$ cat config.mk
export PLATFORM = asap7
export DESIGN_NAME = rx_deserialiser
export DESIGN_NICKNAME = d
export VERILOG_FILES = /design/src/rtl/rx_deserialiser.sv
export SDC_FILE = /design/constraint.sdc
export NUM_CORES = 1
export LEC_CHECK = 0
export BUFFER_PORTS_ARGS = -buffer_cell BUFx2_ASAP7_75t_R
export CAP_MARGIN = 20
export CORE_MARGIN = 2
export CORE_UTILIZATION = 45
export CORNER = BC
export DETAILED_ROUTE_END_ITERATION = 16
export PLACE_DENSITY = 0.66
export SYNTH_ARGS = -nofsm -noshare
export SYNTH_HDL_FRONTEND = slang
export SYNTH_SLANG_ARGS = --single-unit
$ cat constraint.sdc
# times in ps, capacitances in fF
create_clock -name clk -period 180 [get_ports clk]
set_input_delay 18 -clock clk [delete_from_list [all_inputs] [get_ports clk]]
set_output_delay 18 -clock clk [all_outputs]
set_load 10 [all_outputs]
$ cat src/rtl/rx_deserialiser.sv
// -----------------------------------------------------------------------------
// rx_deserialiser
//
// Turns the bit-by-bit Rx stream from the Miller decoder into the byte-by-byte
// Rx stream used by frame decoding and CRC checking. Bits are packed into
// bytes (LSB first by default). A full byte is emitted after every 8th bit. A
// trailing partial byte is emitted at end of communication, together with
// its bit count. SOC, EOC and error events are forwarded. Every output is
// registered and responds one cycle after the input event that causes it.
//
// Parameters:
//   LSB_FIRST      1: first received bit lands in out_data[0]; 0: in out_data[7]
//
// Ports:
//   clk            system clock, all logic on posedge
//   rst            asynchronous, active-high reset
//   in_soc         bit stream: start of communication (pulse)
//   in_eoc         bit stream: end of communication (pulse)
//   in_data        bit stream: received bit, qualified by in_data_valid
//   in_data_valid  bit stream: in_data valid (pulse)
//   in_error       bit stream: decode error (pulse)
//   out_soc        byte stream: start of communication (pulse)
//   out_eoc        byte stream: end of communication (pulse)
//   out_data       byte stream: assembled byte, held while out_data_valid=0
//   out_data_valid byte stream: out_data valid (pulse)
//   out_data_bits  byte stream: valid bits in out_data, 0 means 8
//   out_error      byte stream: error (pulse)
// -----------------------------------------------------------------------------
module rx_deserialiser #(
    parameter bit LSB_FIRST = 1'b1
) (
    input  logic       clk,
    input  logic       rst,
    input  logic       in_soc,
    input  logic       in_eoc,
    input  logic       in_data,
    input  logic       in_data_valid,
    input  logic       in_error,
    output logic       out_soc,
    output logic       out_eoc,
    output logic [7:0] out_data,
    output logic       out_data_valid,
    output logic [2:0] out_data_bits,
    output logic       out_error
);

    typedef enum logic [1:0] {
        IDLE = 2'd0,
        RX   = 2'd1,
        ERR  = 2'd2
    } state_t;

    state_t      state, state_nxt;
    logic [2:0]  cnt, cnt_nxt;
    logic [7:0]  shift_buf, shift_buf_nxt;

    logic        soc_nxt, eoc_nxt, valid_nxt, error_nxt;
    logic [7:0]  data_nxt;
    logic [2:0]  bits_nxt;

    logic [2:0]  bit_pos;
    logic [7:0]  buf_with_bit;

    // The buffer is cleared at every byte boundary, so each position is
    // written exactly once and OR-ing the new bit in is enough. With
    // LSB_FIRST=0 the unused positions of a partial byte are the low bits,
    // which are still zero.
    assign bit_pos      = LSB_FIRST ? cnt : (3'd7 - cnt);
    assign buf_with_bit = shift_buf | (8'(in_data) << bit_pos);

    // Next-state and next-output logic.
    always_comb begin
        // NOTE: every signal gets a default first so no path leaves it
        // unassigned, which would otherwise infer a latch.
        state_nxt     = state;
        cnt_nxt       = cnt;
        shift_buf_nxt = shift_buf;
        soc_nxt       = 1'b0;
        eoc_nxt       = 1'b0;
        valid_nxt     = 1'b0;
        error_nxt     = 1'b0;
        data_nxt      = out_data;
        bits_nxt      = out_data_bits;

        if (in_soc) begin
            // SOC wins over every other flag and silently drops any
            // partial byte of the previous frame.
            state_nxt     = RX;
            cnt_nxt       = 3'd0;
            shift_buf_nxt = 8'h00;
            soc_nxt       = 1'b1;
        end else begin
            unique case (state)
                IDLE: begin
                    error_nxt = in_error;
                end

                RX: begin
                    if (in_error) begin
                        error_nxt     = 1'b1;
                        cnt_nxt       = 3'd0;
                        shift_buf_nxt = 8'h00;
                        if (in_eoc) begin
                            eoc_nxt   = 1'b1;
                            state_nxt = IDLE;
                        end else begin
                            state_nxt = ERR;
                        end
                    end else if (in_eoc) begin
                        state_nxt     = IDLE;
                        eoc_nxt       = 1'b1;
                        cnt_nxt       = 3'd0;
                        shift_buf_nxt = 8'h00;
                        if (cnt != 3'd0) begin
                            valid_nxt = 1'b1;
                            data_nxt  = shift_buf;
                            bits_nxt  = cnt;
                        end
                    end else if (in_data_valid) begin
                        if (cnt == 3'd7) begin
                            // Byte complete: emit it and start the next one
                            // from an empty buffer on the very next bit.
                            valid_nxt     = 1'b1;
                            data_nxt      = buf_with_bit;
                            bits_nxt      = 3'd0;
                            cnt_nxt       = 3'd0;
                            shift_buf_nxt = 8'h00;
                        end else begin
                            shift_buf_nxt = buf_with_bit;
                            cnt_nxt       = cnt + 3'd1;
                        end
                    end
                end

                ERR: begin
                    error_nxt = in_error;
                    if (in_eoc) begin
                        eoc_nxt   = 1'b1;
                        state_nxt = IDLE;
                    end
                end

                default: begin
                    state_nxt = IDLE;
                end
            endcase
        end
    end

    // State, working registers and registered outputs.
    always_ff @(posedge clk or posedge rst) begin
        if (rst) begin
            state          <= IDLE;
            cnt            <= 3'd0;
            shift_buf      <= 8'h00;
            out_soc        <= 1'b0;
            out_eoc        <= 1'b0;
            out_data       <= 8'h00;
            out_data_valid <= 1'b0;
            out_data_bits  <= 3'd0;
            out_error      <= 1'b0;
        end else begin
            // NOTE: non-blocking assignments so every register samples the
            // values from before this edge, independent of statement order.
            state          <= state_nxt;
            cnt            <= cnt_nxt;
            shift_buf      <= shift_buf_nxt;
            out_soc        <= soc_nxt;
            out_eoc        <= eoc_nxt;
            out_data       <= data_nxt;
            out_data_valid <= valid_nxt;
            out_data_bits  <= bits_nxt;
            out_error      <= error_nxt;
        end
    end

endmodule

==> results of run 1 <==
==> cell families (layout without fill, tap and decap cells) <==
kind of cell	count (synthesis)	in the layout	share of synthesized area, %
flip-flops	28	28	50.1
AND/OR/NAND/NOR	43	43	20.7
other	1	28	0.206
AO/OA/AOI/OAI	32	32	18.4
buffers and inverters	36	66	10.6
==> per-stage QoR <==
| stage | cells | setup WS [ps] |
|---|---|---|
| 2_1_floorplan | 167 | 20.8 |
| 3_5_place_dp | 236 | 13.1 |
| 3_3_place_gp | 236 | 15.6 |
| 5_1_grt | 245 | 4.86 |
| 6_report | 245 | 7.83 |
| 4_1_cts | 244 | 6.58 |
==> final timing paths <==
check	start	endpoint	slack, ps	cells after the start
max in group asynchronous	rst	shift_buf[0]	116	4
worst min-delay path	in_soc	out_soc	5	3
worst max register to register	bit_pos[0]	out_data[7]	8	5
worst max-delay path	bit_pos[0]	out_data[7]	8	5
worst min register to register	out_data[0]	out_data[0]	39	1
min in group asynchronous	rst	state[1]	5	3
==> per-layer routing <==
| layer | wire, µm | vias up | track usage [%] |
|---|---|---|---|
| M1 | - | 563 | - |
| M2 | 162 | 812 | 9.32 |
| M3 | 186 | 66 | 7.38 |
| M4 | 22 | 13 | 1.29 |
| M5 | 13 | 0 | 1.13 |
| M6 | 0 | 0 | 0 |
| M7 | 0 | - | 0 |
==> flip-flops by register name, summed over array words and instances, names as in the netlist <==
register and count:
out_eoc 1, out_data_valid 1, state 2, out_data_bits 3
bit_pos 3, out_soc 1, shift_buf 8, out_data 8
out_error 1
==> what timing repair did <==
action                                  CTS  global route
endpoints found under the setup margin    0             1
setup buffers                             0             1
hold endpoints to repair                 16             0
hold buffers                              4             0
==> where the power goes <==
| part | switching, W | internal (W) |
|---|---|---|
| clock | 0.0000681 | 0.0000480 |
| combinational | 0.000172 | 0.0000708 |
| sequential | 0.0000244 | 0.000216 |
==> layout make-up <==
class	count	area share (%)
clock buffers	4	1.52
inverters	27	4.83
multi-input cells	75	31.9
flip-flops and latches	28	40.9
well taps	48	5.39
tie cells	28	4.71
repair buffers	35	10.8
==> cells in the mapped netlist, drive strengths merged <==
cell type | n | area (µm²)
OR4 | 11 | 1.12
NAND2 | 4 | 0.350
OA21 | 2 | 0.204
BUF | 9 | 0.991
OAI21 | 2 | 0.233
OA31 | 1 | 0.219
DFFASRHQN | 28 | 10.6
AO21 | 5 | 0.437
TIEHI | 1 | 0.0437
AOI21 | 7 | 0.816
AND2 | 3 | 0.262
INV | 27 | 1.25
AND4 | 1 | 0.102
NOR3 | 2 | 0.452
OA211 | 3 | 0.350
AND3 | 8 | 0.700
OR5 | 2 | 0.233
NOR2 | 5 | 0.554
AOI22 | 8 | 1.17
AO32 | 4 | 0.467
OR2 | 3 | 0.262
OR3 | 4 | 0.350
==> worst reg2reg max path, delay by kind of cell (launching register included) <==
family | cells | stage delay [ps]
AOI/OAI and AO/OA | 1 | 11
DFF | 1 | 56
and+or+nand+nor | 3 | 66
buffers and inverters | 1 | 26
==> qor.txt, run 1 <==
drt first pass iters - 3
worst path required time - 205 ps
post-route cell area - 26.0 µm²
Seq cells post-synth - 28
area grow syn2layout - 22.6%
worst path cell trace - BUFx3 > OR3x1 > OR3x1 > AND3x1 > AOI22x1
Seq/Total Area, Yosys - 50.1%
fmax - 5810 MHz
CP max-delay cell - DFFASRHQNx1
syn avg cell area - 0.151 µm²
# DRC - 0
Crit path top cell by count - OR3x1
share of cells above drive strength 1 - 28.9%
final setup violation count - 0
kind of critical path - flip-flop to flip-flop
Longest Clk Path Bufs - 2
Max Slew Vio Count - 0
PortBufs - 21
First DRT Iteration DRCs - 17
HP Class - primary input to flip-flop
skew final - 3.28 ps
total power - 0.000599 W
number of hold violations in the final report - 0
cts bufs inserted - 3
Leakage - 11.9 nW
Slew @ Worst Pin - 91.6 ps
synthesized instance count - 140
Crit path max-delay family - simple AND/OR/NAND/NOR gates
TritonCTS clock tree - built
Max Cap Viol - 0
num rows - 24
Routed WL - 384 µm
# IOs - 22
CP arrival - 197 ps
Slew HR - 71.4%
clock slew seen by the registers of the worst setup and hold paths - 34 ps
Die Wd - 10.9 µm
status - finished clean
Global Route Usage Sum - 3.93%
insertion delay to the later sink of the worst-skew pair - 38 ps
multi-input logic area - 8.28 µm²
CP Launch Type - flip-flop
global route overflow - 0
Netlist cell types - 28
Vias - 1454
# resized after CTS - 0
Final ANT Viol Nets - 0
Bufs and invs on worst path - 1
min Tclk post-route - 172 ps
synth warn - 1
HPWL after DPL - 316 µm
critical path fanouts, max - 10
first-pass GRT wire length - 630 µm
post-layout util - 58.9%
Total Neg Setup Slack - 0 ps
Setup crit end kind - flip-flop
fill count - 243
core region area - 44.1 µm²
Sink Count - 28
fin nets - 205
Antenna Cells - 0
Netlist Area Pre-Place - 21.2 µm²
register area - 10.6 µm²
unrepaired setup endpoints after global routing - false
DIE HEIGHT - 10.9 µm
largest net degree at the start of global routing - 16
most frequent cells in the layout - 28 x DFFASRHQNx1, 28 x TIEHIx1, 28 x BUFx2
dpl cell area - 25.2 µm²
Starting Density - 48.0%
Vias/cell - 5.93
die area - 118 µm²
Slowest Stage Delay on Critical Path - 56 ps
worst hold margin - 5.30 ps
CTS Root Cell - BUFx2
PD cells - 23000 nW/µm²
Placer Congestion - 0.520
Peak VDD IR - 0.00424 V
Tcrit/Tclk final - 95.7%
vias in the first global route - 1341
CTS H-tree lvls - 1
Avg WL per Cell - 1.57 µm
(Power assumes the default switching activity.)
==> run 2: changes to the inputs <==
- CTS_CLUSTER_DIAMETER: unset -> 10
- PLACE_DENSITY: 0.66 -> 0.65
==> run 2 against run 1 <==
  * Via count increased by 1.4%
  * Sequential power about the same
  * Total power fell by 2.7%
  * Wire length increased by 0.26%
  * Non-clock buffer count is 2 higher
  * Count of clock-buffer cells in the layout decreased by 1
  * Utilization grew 0.33 points
  * Hold slack lost 0.63 ps
  * Worst setup slack got worse by 1.7 ps
  * Sequential cell count unchanged
  * Critical endpoint is now out_data[1]
  * Largest cell class unchanged
==> qor.txt, run 2 (synthesis results as in run 1) <==
Largest regs - out_data x8, shift_buf x8
HP Class - primary input to flip-flop
Total Neg Setup Slack - 0 ps
Sink Count - 28
cts bufs inserted - 3
Longest Clk Path Bufs - 2
Max Slew Vio Count - 0
TritonCTS clock tree - built
final setup violation count - 0
Routed WL - 385 µm
Placed Cells - 234
Slew @ Worst Pin - 62.0 ps
area grow syn2layout - 23.3%
commonest non-fill, non-tap cell in the layout - BUFx2
Placer Congestion - 0.521
share of cells above drive strength 1 - 29.6%
PD cells - 22300 nW/µm²
drt first pass iters - 2
Antenna Cells - 0
Starting Density - 48.0%
CTS H-tree lvls - 1
Final ANT Viol Nets - 0
Max Cap Viol - 0
CTS Root Cell - BUFx2
Die Wd - 10.9 µm
CP Launch Type - flip-flop
post-layout util - 59.3%
worst path required time - 205 ps
dpl cell area - 25.0 µm²
skew final - 3.39 ps
vias in the first global route - 1388
Avg WL per Cell - 1.56 µm
Finished Layout Cells - 247
Vias - 1475
Slew HR - 80.6%
Global Route Usage Sum - 4.02%
critical path fanouts, max - 7
post-route cell area - 26.1 µm²
HPWL after DPL - 306 µm
first-pass GRT wire length - 640 µm
fmax - 5750 MHz
unrepaired setup endpoints after global routing - false
fin nets - 207
# IOs - 22
num rows - 24
# DRC - 0
die area - 118 µm²
Tcrit/Tclk final - 96.6%
core region area - 44.1 µm²
First DRT Iteration DRCs - 52
insertion delay to the later sink of the worst-skew pair - 38 ps
kind of critical path - flip-flop to flip-flop
most frequent cells in the layout - 29 x BUFx2, 28 x DFFASRHQNx1, 28 x TIEHIx1
Leakage - 12.1 nW
number of hold violations in the final report - 0
CP arrival - 199 ps
clock slew seen by the registers of the worst setup and hold paths - 34 ps
largest net degree at the start of global routing - 20
Peak VDD IR - 0.00431 V
PortBufs - 21
Vias/cell - 5.97
status - finished clean
global route overflow - 0
Setup crit end kind - flip-flop
DIE HEIGHT - 10.9 µm
min Tclk post-route - 174 ps
total power - 0.000583 W
==> run 2: worst paths after layout <==
path | slack (ps) | cells past startpoint | end | startpoint
hold reg to reg | 38 | 1 | out_data[1] | out_data[1]
min in group asynchronous | 10 | 4 | out_eoc | rst
hold / removal | 5 | 3 | out_soc | in_soc
max in group asynchronous | 114 | 5 | shift_buf[5] | rst
setup / recovery | 6 | 5 | out_data[1] | bit_pos[0]
setup reg to reg | 6 | 5 | out_data[1] | bit_pos[0]
==> run 2: metrics by stage <==
step	setup slack [ps]	hold WS, ps
CTS	0.872	3.54
detailed placement	7.98	23.9
global placement	9.02	23.7
global route	1.92	2.71
floorplan	20.8	8.03
finish	6.18	4.67
==> run 2: metal layers <==
metal  global-route usage [%]  routed length [µm]  part of all wire, %  vias up
M7                          0                   0                    0        -
M1                          -                   -                    -      567
M4                       1.36                  33                  8.6       16
M2                       8.78                 147                   38      813
M5                       1.64                  16                  4.2        0
M3                       7.79                 187                   49       79
M6                          0                   0                    0        0
==> run 2: final cells by class <==
type	instances	area, µm²
clock buffers	3	0.219
clock inverters	1	0.0729
fillers	237	18.0
inverters	27	1.25
multi-input cells	75	8.28
flip-flops and latches	28	10.6
well taps	48	1.40
tie cells	28	1.22
repair buffers	37	3.06
==> run 2: worst max-delay path, stage by stage (launching register included) <==
cell	delay, ps
DFFASRHQNx1	63
NAND2x1	16
AO32x1	24
OAI21x1	17
BUFx4f	24
AOI22x1	13
==> run 2: repair_timing <==
action	4_1_cts	5_1_grt
endpoints found under the setup margin	0	12
setup buffers	0	4
hold endpoints to repair	12	0
gates resized for setup	0	1
hold buffers	5	0
==> run 2: report_power, final <==
| group | leakage (nW) | internal (W) | switching (W) |
|---|---|---|---|
| Sequential | 3.08 | 0.000216 | 0.0000255 |
| Clock | 0.179 | 0.0000264 | 0.0000712 |
| Combinational | 8.86 | 0.0000727 | 0.000171 |
| Total | 12.1 | 0.000315 | 0.000268 |
==> run 3: changes to the inputs <==
- CTS_BUF_LIST: unset -> BUFx2_ASAP7_75t_R
- PLACE_DENSITY: 0.65 -> unset
- PLACE_DENSITY_LB_ADDON: unset -> 0.15
==> run 3 against run 2 <==
  * Sequential power about the same
  * Fmax increased by 1.5%
  * Clock skew decreased by 1.1 ps
  * Utilization decreased by 1.1 points
  * Cell count decreased by 2.0%
  * Highest routed layer unchanged
  * Global-route usage about the same
  * Sequential share of layout area increased by 0.79 points
  * Non-clock buffer count decreased by 4
  * Critical path type unchanged
  * Via count decreased by 3.7%
  * Combinational power about the same
  * Sequential cell count unchanged
  * Hold slack improved by 1.5 ps
==> qor.txt, run 3 (synthesis results as in run 1) <==
CTS H-tree lvls - 1
status - finished clean
Vias - 1421
first-pass GRT wire length - 636 µm
drt first pass iters - 2
Hold Path Origin - in_soc
Total Neg Setup Slack - 0 ps
Max Slew Vio Count - 0
HP Class - primary input to flip-flop
area grow syn2layout - 21.0%
Slew HR - 79.1%
Slowest Stage Delay on Critical Path - 59 ps
CP Launch Type - flip-flop
R2R Setup Slk - 9 ps
Bufs and invs on worst path - 2
Crit path max-delay family - flip-flops
# resized after CTS - 0
clock slew seen by the registers of the worst setup and hold paths - 31 ps
final setup violation count - 0
DP Worst Slack - 8.87 ps
r2r endpoint - out_data[2]
fill count - 236
Global Route Usage Sum - 4.01%
TritonCTS clock tree - built
launch point of the worst reg-to-reg path - state[0]
Die Wd - 10.9 µm
Leakage - 11.6 nW
Vias/cell - 5.87
kind of critical path - flip-flop to flip-flop
Max Cap Viol - 0
most frequent cells in the layout - 28 x DFFASRHQNx1, 28 x TIEHIx1, 28 x BUFx2
CP arrival - 195 ps
fin nets - 203
core region area - 44.1 µm²
global route overflow - 0
Avg WL per Cell - 1.57 µm
unrepaired setup endpoints after global routing - false
Hold Path End - out_soc
cts bufs inserted - 3
worst path required time - 204 ps
Placer Congestion - 0.510
PD cells - 22200 nW/µm²
Starting Density - 48.0%
Sink Count - 28
Slew @ Worst Pin - 67.0 ps
First DRT Iteration DRCs - 35
Longest Clk Path Bufs - 2
number of hold violations in the final report - 0
min Tclk post-route - 171 ps
worst path cell trace - INVx1 > AND4x1 > OAI21x1 > BUFx3 > AOI22x1
num rows - 24
critical path fanouts, max - 8
PortBufs - 21
Antenna Cells - 0
die area - 118 µm²
Largest regs - out_data x8, shift_buf x8
fmax - 5840 MHz
insertion delay to the later sink of the worst-skew pair - 37 ps
Setup crit end kind - flip-flop
# DRC - 0
Final ANT Viol Nets - 0
DIE HEIGHT - 10.9 µm
CTS Root Cell - BUFx2
total power - 0.000569 W
PnR worst setup slack - 8.71 ps
Routed WL - 381 µm
Reg2Reg Depth - 5
share of cells above drive strength 1 - 27.8%
HPWL after DPL - 299 µm
Tcrit/Tclk final - 95.2%
CP max-delay cell - DFFASRHQNx1
vias in the first global route - 1305
skew final - 2.32 ps
Worst Hold Depth - 3
Peak VDD IR - 0.00382 V
largest net degree at the start of global routing - 29
# IOs - 22
## run 3: timing repair
action	CTS	global route
hold buffers	4	0
setup buffers	0	1
endpoints found under the hold margin	12	0
endpoints found under the setup margin	0	6
## run 3: worst max-delay path by stage
| stage | to | from | cells past startpoint |
|---|---|---|---|
| 2_1_floorplan | out_data[6] | bit_pos[0] | 5 |
| 3_3_place_gp | shift_buf[0] | state[1] | 4 |
| 3_5_place_dp | shift_buf[0] | state[1] | 4 |
| 4_1_cts | shift_buf[5] | state[1] | 4 |
| 5_1_grt | out_data[2] | state[0] | 5 |
| 6_report | out_data[2] | state[0] | 5 |
## run 3: area by class of cell
cell class | count | area, µm² | share of cell area [%]
Clock buffer | 3 | 0.219 | 0.853
Multi-Input combinational cell | 75 | 8.28 | 32.3
Sequential cell | 28 | 10.6 | 41.4
Tap cell | 48 | 1.40 | 5.46
Timing Repair Buffer | 33 | 2.64 | 10.3
Tie cell | 28 | 1.22 | 4.78
Inverter | 27 | 1.25 | 4.89
## run 3: tightest hold or removal path, delay by kind of cell
kind | cells | cell delay (ps)
buffers and inverters | 3 | 41
## run 3: power breakdown
part	internal, W	total (W)	switching, W
logic	0.0000703	0.000242	0.000172
clock network	0.0000230	0.0000873	0.0000643
registers	0.000216	0.000239	0.0000238
total	0.000309	0.000569	0.000260
## run 3: per-layer routing
metal | GRT usage [%] | part of all wire, % | wire [µm]
M2 | 9.60 | 41 | 157
M3 | 7.56 | 48 | 184
M4 | 1.20 | 7.3 | 28
M5 | 1.13 | 2.6 | 10
M6 | 0 | 0 | 0
M7 | 0 | 0 | 0
## run 3: per-stage QoR
| step | instances | cell area, µm² | utilization (%) | hold slack, ps |
|---|---|---|---|---|
| after floorplan | 167 | 22.4 | - | 8.03 |
| after global placement | 234 | 25.0 | 56.6 | 23.9 |
| after detailed placement | 234 | 25.0 | 56.6 | 24.2 |
| after CTS | 241 | 25.5 | 57.8 | 5.94 |
| after global routing | 242 | 25.6 | 58.1 | 5.47 |
| final | 242 | 25.6 | 58.1 | 6.18 |
